### config.mk
export PLATFORM = asap7
export DESIGN_NAME = otter_iobus_timer_flat
export DESIGN_NICKNAME = d
export VERILOG_FILES = /design/src/rtl/otter_iobus_timer_if.sv /design/src/rtl/otter_iobus_timer.sv /design/src/flat_wrapper.sv
export SDC_FILE = /design/constraint.sdc
export NUM_CORES = 1
export LEC_CHECK = 0
export ABC_AREA = 1
export BUFFER_PORTS_ARGS = -buffer_cell BUFx2_ASAP7_75t_R
export CELL_PAD_IN_SITES_DETAIL_PLACEMENT = 1
export CELL_PAD_IN_SITES_GLOBAL_PLACEMENT = 2
export CORE_UTILIZATION = 39
export CORNER = TC
export CTS_CLUSTER_DIAMETER = 15
export DETAILED_ROUTE_END_ITERATION = 12
export PLACE_DENSITY_LB_ADDON = 0.1
export SETUP_SLACK_MARGIN = 30.0
export SLEW_MARGIN = 15
export SYNTH_ARGS = -nofsm -noshare
export SYNTH_HDL_FRONTEND = slang
export SYNTH_SLANG_ARGS = --single-unit
### constraint.sdc
# times in ps, capacitances in fF
create_clock -name CLK -period 395 [get_ports CLK]
set_input_delay 39.5 -clock CLK [delete_from_list [all_inputs] [get_ports CLK]]
set_output_delay 39.5 -clock CLK [all_outputs]
set_load 0.5 [all_outputs]
### src/rtl/otter_iobus_timer_if.sv
// OTTER IOBUS connection between the CPU (master) and a memory-mapped responder (slave).
// INTR travels with the bus so a peripheral exposes a single bundle to the CPU.
interface otter_iobus_timer_if;
    logic [31:0] IOBUS_ADDR;
    logic [31:0] IOBUS_OUT;
    logic        IOBUS_WR;
    logic [31:0] IOBUS_IN;
    logic        INTR;

    modport master (
        output IOBUS_ADDR,
        output IOBUS_OUT,
        output IOBUS_WR,
        input  IOBUS_IN,
        input  INTR
    );

    modport slave (
        input  IOBUS_ADDR,
        input  IOBUS_OUT,
        input  IOBUS_WR,
        output IOBUS_IN,
        output INTR
    );
endinterface

### src/rtl/otter_iobus_timer.sv
// Programmable IOBUS timer: 16-bit prescaler, 32-bit counter with compare match,
// one-shot or auto-reload operation and a level interrupt to the CPU.
module otter_iobus_timer #(
    parameter logic [31:0] BASE_ADDR = 32'h1100_0100
) (
    input  logic                   CLK,
    input  logic                   RESET,
    otter_iobus_timer_if.slave     iobus
);

    localparam logic [2:0] OFF_CTRL     = 3'd0;
    localparam logic [2:0] OFF_PRESCALE = 3'd1;
    localparam logic [2:0] OFF_COMPARE  = 3'd2;
    localparam logic [2:0] OFF_COUNT    = 3'd3;
    localparam logic [2:0] OFF_STATUS   = 3'd4;

    logic        en, auto_reload, irq_en;
    logic [15:0] prescale, pcnt;
    logic [31:0] compare, count;
    logic        pending;
    logic [31:0] rd_data;
    logic        intr;

    logic        en_n, auto_reload_n, irq_en_n;
    logic [15:0] prescale_n, pcnt_n;
    logic [31:0] compare_n, count_n;
    logic        pending_n;

    logic        hit;
    logic [2:0]  offset;
    logic        wr_ctrl, wr_prescale, wr_compare, wr_count, wr_status;
    logic        pcnt_wrap, pcnt_clear, tick, match;
    logic [31:0] rd_sel;
    logic        unused_addr_bits;

    assign unused_addr_bits = ^iobus.IOBUS_ADDR[1:0];

    always_comb begin
        hit         = (iobus.IOBUS_ADDR[31:5] == BASE_ADDR[31:5]);
        offset      = iobus.IOBUS_ADDR[4:2];
        wr_ctrl     = hit && iobus.IOBUS_WR && (offset == OFF_CTRL);
        wr_prescale = hit && iobus.IOBUS_WR && (offset == OFF_PRESCALE);
        wr_compare  = hit && iobus.IOBUS_WR && (offset == OFF_COMPARE);
        wr_count    = hit && iobus.IOBUS_WR && (offset == OFF_COUNT);
        wr_status   = hit && iobus.IOBUS_WR && (offset == OFF_STATUS);
    end

    // A prescaler restart suppresses the tick of the same cycle.
    always_comb begin
        pcnt_wrap  = (pcnt == prescale);
        pcnt_clear = (wr_ctrl && !iobus.IOBUS_OUT[0]) || wr_prescale;
        tick       = en && pcnt_wrap && !pcnt_clear;
        match      = tick && (count == compare);
    end

    always_comb begin
        rd_sel = 32'd0;
        case (offset)
            OFF_CTRL:     rd_sel = {29'd0, irq_en, auto_reload, en};
            OFF_PRESCALE: rd_sel = {16'd0, prescale};
            OFF_COMPARE:  rd_sel = compare;
            OFF_COUNT:    rd_sel = count;
            OFF_STATUS:   rd_sel = {31'd0, pending};
            default:      rd_sel = 32'd0;
        endcase
    end

    // CPU writes are applied last so they override any tick-driven update,
    // except that a match always sets PENDING even against a W1C.
    always_comb begin
        en_n          = en;
        auto_reload_n = auto_reload;
        irq_en_n      = irq_en;
        prescale_n    = prescale;
        compare_n     = compare;
        count_n       = count;
        pcnt_n        = pcnt;
        pending_n     = pending;

        if (pcnt_clear)
            pcnt_n = 16'd0;
        else if (en)
            pcnt_n = pcnt_wrap ? 16'd0 : pcnt + 16'd1;

        if (match) begin
            if (auto_reload)
                count_n = 32'd0;
            else
                en_n = 1'b0;
        end else if (tick) begin
            count_n = count + 32'd1;
        end

        if (wr_status && iobus.IOBUS_OUT[0])
            pending_n = 1'b0;
        if (match)
            pending_n = 1'b1;

        if (wr_ctrl) begin
            en_n          = iobus.IOBUS_OUT[0];
            auto_reload_n = iobus.IOBUS_OUT[1];
            irq_en_n      = iobus.IOBUS_OUT[2];
        end
        if (wr_prescale)
            prescale_n = iobus.IOBUS_OUT[15:0];
        if (wr_compare)
            compare_n = iobus.IOBUS_OUT;
        if (wr_count)
            count_n = iobus.IOBUS_OUT;
    end

    // INTR is taken from the registered PENDING/IRQ_EN, so it lags them by a cycle.
    always_ff @(posedge CLK) begin
        if (RESET) begin
            en          <= 1'b0;
            auto_reload <= 1'b0;
            irq_en      <= 1'b0;
            prescale    <= 16'd0;
            compare     <= 32'hFFFF_FFFF;
            count       <= 32'd0;
            pcnt        <= 16'd0;
            pending     <= 1'b0;
            rd_data     <= 32'd0;
            intr        <= 1'b0;
        end else begin
            en          <= en_n;
            auto_reload <= auto_reload_n;
            irq_en      <= irq_en_n;
            prescale    <= prescale_n;
            compare     <= compare_n;
            count       <= count_n;
            pcnt        <= pcnt_n;
            pending     <= pending_n;
            rd_data     <= hit ? rd_sel : 32'd0;
            intr        <= pending & irq_en;
        end
    end

    assign iobus.IOBUS_IN = rd_data;
    assign iobus.INTR     = intr;

endmodule
### src/flat_wrapper.sv
// flat-port wrapper written by rule: the top's interface ports become plain ports
module otter_iobus_timer_flat 
#(
    parameter logic [31:0] BASE_ADDR = 32'h1100_0100
)
  (CLK, RESET, iobus_IOBUS_ADDR, iobus_IOBUS_OUT, iobus_IOBUS_WR, iobus_IOBUS_IN, iobus_INTR);
  otter_iobus_timer_if iobus_i ();
  input  logic CLK;
  input  logic RESET;
  input wire logic [$bits(iobus_i.IOBUS_ADDR)-1:0] iobus_IOBUS_ADDR;
  input wire logic [$bits(iobus_i.IOBUS_OUT)-1:0] iobus_IOBUS_OUT;
  input wire logic [$bits(iobus_i.IOBUS_WR)-1:0] iobus_IOBUS_WR;
  output wire logic [$bits(iobus_i.IOBUS_IN)-1:0] iobus_IOBUS_IN;
  output wire logic [$bits(iobus_i.INTR)-1:0] iobus_INTR;
  assign iobus_i.IOBUS_ADDR = iobus_IOBUS_ADDR;
  assign iobus_i.IOBUS_OUT = iobus_IOBUS_OUT;
  assign iobus_i.IOBUS_WR = iobus_IOBUS_WR;
  assign iobus_IOBUS_IN = iobus_i.IOBUS_IN;
  assign iobus_INTR = iobus_i.INTR;
  otter_iobus_timer #(.BASE_ADDR(BASE_ADDR)) u_core (.CLK(CLK), .RESET(RESET), .iobus(iobus_i));
endmodule
# Word level (Yosys, flattened, before mapping)
# Cells that the tools add are included.
# word_totals
regBits	133
in_bits	67
out_inout_bits	33
elab_cells	56
# op_classes
addsub	2
n_eq_ne	9
n_mux	11
n_bitwise	2
reduce_logical	22
# ops
op	n
$pmux W32 S5	1
$mux W32	4
$add A32 B1 Y32 const B	1
$eq A32 B32 Y1	1
$eq A27 B24 Y1 const B	1
$add A16 B1 Y16 const B	1
$eq A16 B16 Y1	1
$mux W16	1
$logic_and A1 B1 Y1	11
$eq A3 B2 Y1 const B	2
$mux W1	5
$reduce_and A2 Y1	2
$reduce_bool A2 Y1	2
$reduce_or A2 Y1	2
$eq A3 B1 Y1 const B	1
$eq A3 B3 Y1 const B	1
$logic_not A3 Y1	1
$ne A3 B1 Y1 const B	1
$reduce_bool A3 Y1	1
$logic_not A1 Y1	2
$ne A2 B2 Y1 const B	1
$and A1 B1 Y1	1
$logic_or A1 B1 Y1	1
$not A1 Y1	1

# Depth between registers and ports, before layout
# Gate-level depths: netlist of run 1.
# logic_depth
word_depth	10
mapped_depth	14
ltp_nobuf	13

# Worst setup path after synthesis of run 1
# Ideal clock, no wire load.
# synth_timing
path_kind	register to register
start	reg u_core.count[0]
end	reg u_core.count[27]
setup_time_ps	21.5
t_arrival_ps	313.3
t_required_ps	373.5
path_slack_ps	60.2
path_stages_with_launch	13
path_buffers	0
period_less_slack_ps	334.8
cell_sequence	DFFHQNx1 NOR2x2 NAND2x1 NOR2x2 NAND2x1 NOR3x1 NAND2x1 INVx1 NAND2x1 NAND3x1 NOR2x1 NAND2x1 AOI21x1
# synth_via
elab_chain_len	4
elab_cells_between_ends	9
classes_between	1 x add/sub; 2 x eq/ne; 3 x mux; 3 x reduce/logical
# synth_lines
element	line_no	source
from (decl)	otter_iobus_timer.sv:19	logic [31:0] compare, count;
from (signal assigned)	otter_iobus_timer.sv:131	count <= count_n;
$add A32 B1 Y32 / $eq A32 B32 Y1 (equally long branches)	otter_iobus_timer.sv:91, otter_iobus_timer.sv:53	
$mux W32 / $logic_and A1 B1 Y1 (equally long branches)	otter_iobus_timer.sv:90, otter_iobus_timer.sv:53	
$mux W32 (tied with other cells)	otter_iobus_timer.sv:85	if (match) begin
$mux W32 / $reduce_and A2 Y1 (equally long branches)	n/a	
# Several ways; a longest one is shown, not always the timed one. The select of a mux whose other input is x is not followed.
# A chain may end at the register's enable or synchronous reset.

# Worst setup path in the final report of run 1
# layout_timing
start	reg u_core.count[15]
end	reg u_core.count[16]
# Same word-level chain as after synthesis.

==> flow_metrics.env, run 1 <==
export IMPL_synthCells=1021
export IMPL_clk_pin_slew_ps=16
export IMPL_synth_xor_area_frac=0.0866
export IMPL_worstPathArrival_ps=431
export IMPL_dp_hpwl_um=2170
export IMPL_drive_above_1_share=0.372
export IMPL_power_density_nw_per_um2=6590
export IMPL_yosys_area_share_adder=0
export IMPL_crit_required_ps=471
export IMPL_slew_violations=0
export IMPL_dieWidth_um=19.9
export IMPL_wire_per_inst_um=2.27
export IMPL_max_slew_margin_rel=0.511
export IMPL_fin_worst_skew_ps=5.98
export IMPL_min_from="iobus_IOBUS_OUT[0]"
export IMPL_worstMarginPinSlew_ps=156
export IMPL_grt_pass1_vias=8828
export IMPL_finalSetupViolCount=0
export IMPL_cts_tree="done"
export IMPL_p_clk_frac=0.527
export IMPL_viasPerCell=6.79
export IMPL_ios=100
export IMPL_core_area_um2=313
export IMPL_area_delta_synth_final_pct=16.8
export IMPL_start_util=0.399
export IMPL_portBuffers=97
export IMPL_finalWorstPathRequiredPeriod_ps=354
export IMPL_syn_num_nets=1088
export IMPL_dieArea_um2=396
export IMPL_drt_iter0_markers=163
export IMPL_timing_reg2reg_setup_slack_ps=41
export IMPL_worst_path_max_fanout=10
export IMPL_grt_ovfl_total=0
export IMPL_finalSetupTns_ps=0
export IMPL_rows=65
export IMPL_worstSetupStartpoint="u_core.count[15]$_SDFFE_PP0P_"
export IMPL_async_flop_share=0
export IMPL_synth_comb_area_leader="simple AND/OR/NAND/NOR gates"
export IMPL_r2r_start="u_core.count[15]$_SDFFE_PP0P_"
export IMPL_power_leakage_nw=145
export IMPL_ys_flop_type="DFFHQNx1"
export IMPL_power_frac_seq=0.415
export IMPL_clk_latency_ps=88
export IMPL_cts_buffer_depth=2
export IMPL_postRouteAntennaNets=0
export IMPL_hold_ws_ps=6.89
export IMPL_yosys_area_share_simple=0.301
export IMPL_synth_warnings=1
export IMPL_synth_area_leaders="DFFHQNx1 31%, NOR2x1 6.5%, AOI21x1 6.3%"
export IMPL_yosys_area_top_type="DFFHQNx1"
export IMPL_combPwrFrac=0.058
export IMPL_switchingPower_mw=0.218
export IMPL_crit_end="u_core.count[16]$_SDFFE_PP0P_"
export IMPL_firstDrtPassIters=3
export IMPL_cts_htree_levels=4
export IMPL_gp_congestion=0.550
export IMPL_peakVddDrop_mv=2.24
export IMPL_layout_nets=1240
export IMPL_rsz0062_at_grt="yes"
export IMPL_drc=0
export IMPL_yosysSeqAreaShare=0.310
export IMPL_numCtsBuffers=17
export IMPL_avgSynthCellArea_um2=0.122
export IMPL_hold_path_class="primary input to register"
export IMPL_synth_commonest_cells="147 x INVx1, 133 x DFFHQNx1, 93 x NOR2x1, 82 x NAND2x1, 71 x AO21x1"
export IMPL_crit_type="register to register"
export IMPL_netlist_area_um2=125
export IMPL_intPower_mw=0.744
export IMPL_synth_compound_area_frac=0.213
export IMPL_yosysMostFrequentCell="INVx1"
export IMPL_startpoint_type="register"
export IMPL_cts_sinks=133
export IMPL_cts_root_buffer="BUFx4"
export IMPL_timing_final_crit_share=0.896
export IMPL_max_freq_mhz=2820
export IMPL_wl_um=2990
export IMPL_die_h_um=19.9
export IMPL_netSwitchingFraction=0.226
export IMPL_ys_ff_latch=133
export IMPL_worstSetupEndpointType="register"
export IMPL_grt_max_degree=66
export IMPL_rr_worst_depth=13
export IMPL_grt_first_pass_wirelength_um=4590
export IMPL_antenna_cells=0
export IMPL_gr_usage_all_layers=0.0945
export IMPL_hold_viol=0
export IMPL_cap_violations=0
export IMPL_r2r_end="u_core.count[16]$_SDFFE_PP0P_"
export IMPL_status="finished clean"
export IMPL_via_count=8933
export IMPL_yosysTopAreaCellShare=0.310
export IMPL_synth_cell_types=38
[repair_timing]
action | 4_1_cts | 5_1_grt
gates resized for setup | 0 | 11
hold buffers | 46 | 0
setup buffers | 1 | 3
pin swaps | 1 | 1
endpoints found under the hold margin | 80 | 0
setup endpoints to repair | 6 | 15
gates cloned | 0 | 1
[flip-flops by register name (all words and copies together), names as in the netlist]
register	cells
u_core.pending	1
u_core.irq_en	1
u_core.count	32
u_core.pcnt	16
u_core.compare	32
u_core.auto_reload	1
u_core.iobus.INTR	1
u_core.iobus.IOBUS_IN	32
u_core.prescale	16
u_core.en	1
[layer usage]
layer	wire length [um]	track usage	vias to the layer above
M4	154	0.0238	81
M5	86	0.0243	0
M6	0	0	0
M7	0	0	-
M3	1420	0.188	304
M1	-	-	3571
M2	1330	0.223	4977
[critical path, cell delays in order (launching register included)]
cell	delay, ps
DFFHQNx1	68
XNOR2x2	43
NAND2x1	13
NOR3x1	16
NAND2x1	22
NOR2x1	20
NAND2x2	22
INVx2	15
NAND2x1	18
AOI21x1	16
BUFx6f	25
BUFx6f	28
AOI21x1	17
AOI21x1	11
[worst min path at each step]
stage / slack [ps] / endpoint / cells past startpoint
finish: 7 / u_core.prescale[0]$_SDFFE_PP0P_ / 3
global route: 2 / u_core.prescale[15]$_SDFFE_PP0P_ / 3
CTS: 0.8 / u_core.compare[30]$_SDFFE_PP1P_ / 4
detailed placement: 60 / u_core.pcnt[13]$_SDFFE_PP0P_ / 1
global placement: 61 / u_core.pcnt[13]$_SDFFE_PP0P_ / 1
floorplan: 50 / u_core.prescale[0]$_SDFFE_PP0P_ / 1
[final cells by class]
class / count / area (um2)
inverters: 155 / 6.93
repair buffers: 180 / 14.2
clock inverters: 8 / 1.17
multi-input cells: 686 / 75.3
flip-flops and latches: 133 / 38.8
fillers: 2129 / 167
clock buffers: 24 / 5.73
well taps: 130 / 3.79
[through the flow]
| step | power [mW] | util | setup slack (ps) | cells | area, um2 |
|---|---|---|---|---|---|
| floorplan | 0.439 | - | 60.2 | 1021 | 125 |
| global placement | 0.461 | 0.431 | 36.9 | 1233 | 135 |
| finish | 0.962 | 0.467 | 40.9 | 1316 | 146 |
| detailed placement | 0.461 | 0.431 | 33.6 | 1233 | 135 |
| global route | 0.982 | 0.467 | 27.0 | 1316 | 146 |
| CTS | 0.967 | 0.464 | 34.9 | 1312 | 145 |
[cell usage in the layout (no fill, tap or decap), types with 25 or more instances in the layout]
cell	n
OA21x2	52
AO21x1	71
AOI21x1	68
INVx1	147
NAND2x1	78
AO22x1	25
BUFx2	143
NOR2x1	92
AND2x2	67
AND3x1	37
DFFHQNx1	131
NAND3x1	31
BUFx3	29
XOR2x2	41
[power by group through the flow]
stage | combinational [mW] | sequential, mW | clock, mW
3_3_place_gp | 0.0481 | 0.412 | 0
3_5_place_dp | 0.0482 | 0.412 | 0
2_1_floorplan | 0.0270 | 0.412 | 0
6_report | 0.0557 | 0.399 | 0.507
5_1_grt | 0.0588 | 0.398 | 0.524
4_1_cts | 0.0561 | 0.399 | 0.512
[kinds of logic after synthesis]
group | Yosys count
AND/OR/NAND/NOR | 371
AO/OA/AOI/OAI | 248
buffers and inverters | 202
flip-flops | 133
XOR/XNOR | 67
Power figures use the tool's default switching activity.
==> inputs of run 2 (changes only) <==
Settings changed: ABC_AREA 1 to default, CORE_ASPECT_RATIO from default to 1.25, CORE_MARGIN from default to 1, CORE_UTILIZATION 39 to 38.
==> flow_metrics.env, run 2 <==
export IMPL_yosys_area_top_type="DFFHQNx1"
export IMPL_fin_worst_skew_ps=7.60
export IMPL_peakVddDrop_mv=2.66
export IMPL_wire_per_inst_um=2.43
export IMPL_hold_path_class="primary input to register"
export IMPL_timing_reg2reg_setup_slack_ps=29
export IMPL_netlist_area_um2=105
export IMPL_power_leakage_nw=144
export IMPL_status="finished clean"
export IMPL_hold_viol=0
export IMPL_crit_type="register to register"
export IMPL_async_flop_share=0
export IMPL_viasPerCell=7.01
export IMPL_via_count=8283
export IMPL_cts_tree="done"
export IMPL_grt_pass1_vias=8370
export IMPL_final_common_cell="DFFHQNx1"
export IMPL_synthCells=830
export IMPL_postRouteAntennaNets=0
export IMPL_cap_violations=0
export IMPL_worst_path_max_fanout=4
export IMPL_cts_htree_levels=4
export IMPL_avgSynthCellArea_um2=0.127
export IMPL_dp_hpwl_um=2130
export IMPL_crit_required_ps=474
export IMPL_ios=100
export IMPL_final_util=0.484
export IMPL_layout_nets=1100
export IMPL_min_path_cells=3
export IMPL_numCtsBuffers=17
export IMPL_placed_area_um2=119
export IMPL_synth_cell_types=32
export IMPL_fin_area_um2=132
export IMPL_area_delta_synth_final_pct=25.1
export IMPL_worstMarginPinSlew_ps=174
export IMPL_drt_iter0_markers=145
export IMPL_place_inst=1079
export IMPL_layout_common_cells="132 x DFFHQNx1, 131 x BUFx2, 97 x BUFx3"
export IMPL_yosysSeqAreaShare=0.368
export IMPL_worstPathArrival_ps=445
export IMPL_finalWorstPathRequiredPeriod_ps=366
export IMPL_portBuffers=97
export IMPL_core_area_um2=273
export IMPL_wl_um=2870
export IMPL_antenna_cells=0
export IMPL_cts_sinks=133
export IMPL_timing_final_crit_share=0.927
export IMPL_max_slew_margin_rel=0.457
export IMPL_clk_latency_ps=88
export IMPL_startpoint_type="register"
export IMPL_worstSetupEndpointType="register"
export IMPL_max_freq_mhz=2730
export IMPL_gr_usage_all_layers=0.101
export IMPL_drc=0
export IMPL_firstDrtPassIters=4
export IMPL_grt_first_pass_wirelength_um=4380
export IMPL_yosysMostFrequentCell="DFFHQNx1"
export IMPL_clk_pin_slew_ps=17
export IMPL_syn_num_nets=897
export IMPL_yosysTopAreaCellShare=0.368
export IMPL_die_h_um=20.6
export IMPL_grt_ovfl_total=0
export IMPL_stdcell_count=1182
export IMPL_synth_area_leaders="DFFHQNx1 37%, NAND2x1 7.1%, XOR2x2 5.8%"
export IMPL_dieArea_um2=349
export IMPL_finalSetupViolCount=0
export IMPL_drive_above_1_share=0.447
export IMPL_slew_violations=0
export IMPL_hold_ws_ps=7.13
export IMPL_synth_warnings=1
export IMPL_synth_commonest_cells="133 x DFFHQNx1, 86 x NAND2x1, 76 x INVx1, 66 x OR3x1, 57 x NOR2x1"
export IMPL_rr_worst_depth=9
export IMPL_ys_flop_type="DFFHQNx1"
export IMPL_rows=68
export IMPL_rsz0062_at_grt="yes"
export IMPL_power_density_nw_per_um2=6970
export IMPL_ys_ff_latch=133
export IMPL_cts_buffer_depth=2
export IMPL_cts_root_buffer="BUFx4"
export IMPL_dieWidth_um=16.9
export IMPL_grt_max_degree=48
export IMPL_start_util=0.387
export IMPL_gp_congestion=0.559
## run 2: cell types whose count changed after synthesis, moves of 14 or more
cell,previous run,this run
AO22x1,25,7
AO32x1,3,20
OR4x1,2,27
INVx1,147,76
NOR2x1,93,57
NAND3x1,31,1
OA211x2,1,39
OA22x2,0,21
BUFx2,36,53
AOI21x1,68,11
AND2x2,67,13
AO21x1,71,44
NAND2x2,14,0
OR3x1,8,66
## run 2: cell families (layout without fill, tap and decap cells)
group,Yosys count,in the layout,synth area share
buffers and inverters,133,349,0.0718
AO/OA/AOI/OAI,203,203,0.217
AND/OR/NAND/NOR,310,310,0.266
XOR/XNOR,51,51,0.0776
flip-flops,133,133,0.368
## run 2: critical path, cell delays in order, from the launching register on
cell	delay [ps]
DFFHQNx1	64
XOR2x2	31
OR4x1	44
OR4x1	45
OR3x1	36
AND4x1	25
BUFx6f	22
OA211x2	34
AO221x1	31
OA21x2	24
## run 2: final timing paths
| path | start | end |
|---|---|---|
| worst max-delay path | u_core.compare[31]$_SDFFE_PP1P_ | u_core.count[18]$_SDFFE_PP0P_ |
| worst min-delay path | iobus_IOBUS_OUT[2] | u_core.irq_en$_SDFFE_PP0P_ |
| worst max register to register | u_core.compare[31]$_SDFFE_PP1P_ | u_core.count[18]$_SDFFE_PP0P_ |
| worst min register to register | u_core.pending$_SDFFE_PP0P_ | u_core.iobus.INTR$_SDFF_PP0_ |
## run 2: cell type report
| cell class | instances | area (um2) |
|---|---|---|
| Tap cell | 136 | 3.97 |
| Clock inverter | 9 | 1.27 |
| Sequential cell | 133 | 38.8 |
| Clock buffer | 23 | 5.21 |
| Timing Repair Buffer | 241 | 19.9 |
| Inverter | 76 | 3.35 |
| Fill cell | 1838 | 141 |
| Multi-Input combinational cell | 564 | 59.5 |
## run 2: what timing repair did
item | 4_1_cts | 5_1_grt
resized for setup | 5 | 7
hold buffers | 34 | 0
setup endpoints to repair | 17 | 28
hold endpoints to repair | 60 | 0
pin swaps | 11 | 16
setup buffers | 18 | 19
## run 2: metrics by stage
step | setup TNS (ps) | power (mW) | setup WS, ps
5_1_grt | 0 | 0.939 | 21.8
4_1_cts | 0 | 0.925 | 28.2
2_1_floorplan | -13.0 | 0.435 | -13.0
3_5_place_dp | -15.1 | 0.453 | -7.81
3_3_place_gp | -13.2 | 0.452 | -6.86
6_report | 0 | 0.919 | 28.8
## run 2: power by group
| group | total [mW] | internal (mW) | switching [mW] |
|---|---|---|---|
| clock network | 0.474 | 0.291 | 0.184 |
| registers | 0.399 | 0.399 | 0.000000000240 |
| logic | 0.0456 | 0.0210 | 0.0245 |
| total | 0.919 | 0.711 | 0.208 |
## run 2: layer usage
metal  track usage  up-vias  wire, um
M2           0.205     4603      1070
M3           0.226      314      1560
M5          0.0316        0       108
M4          0.0217       89       130
M1               -     3277         -
M7               0        -         0
M6               0        0         0
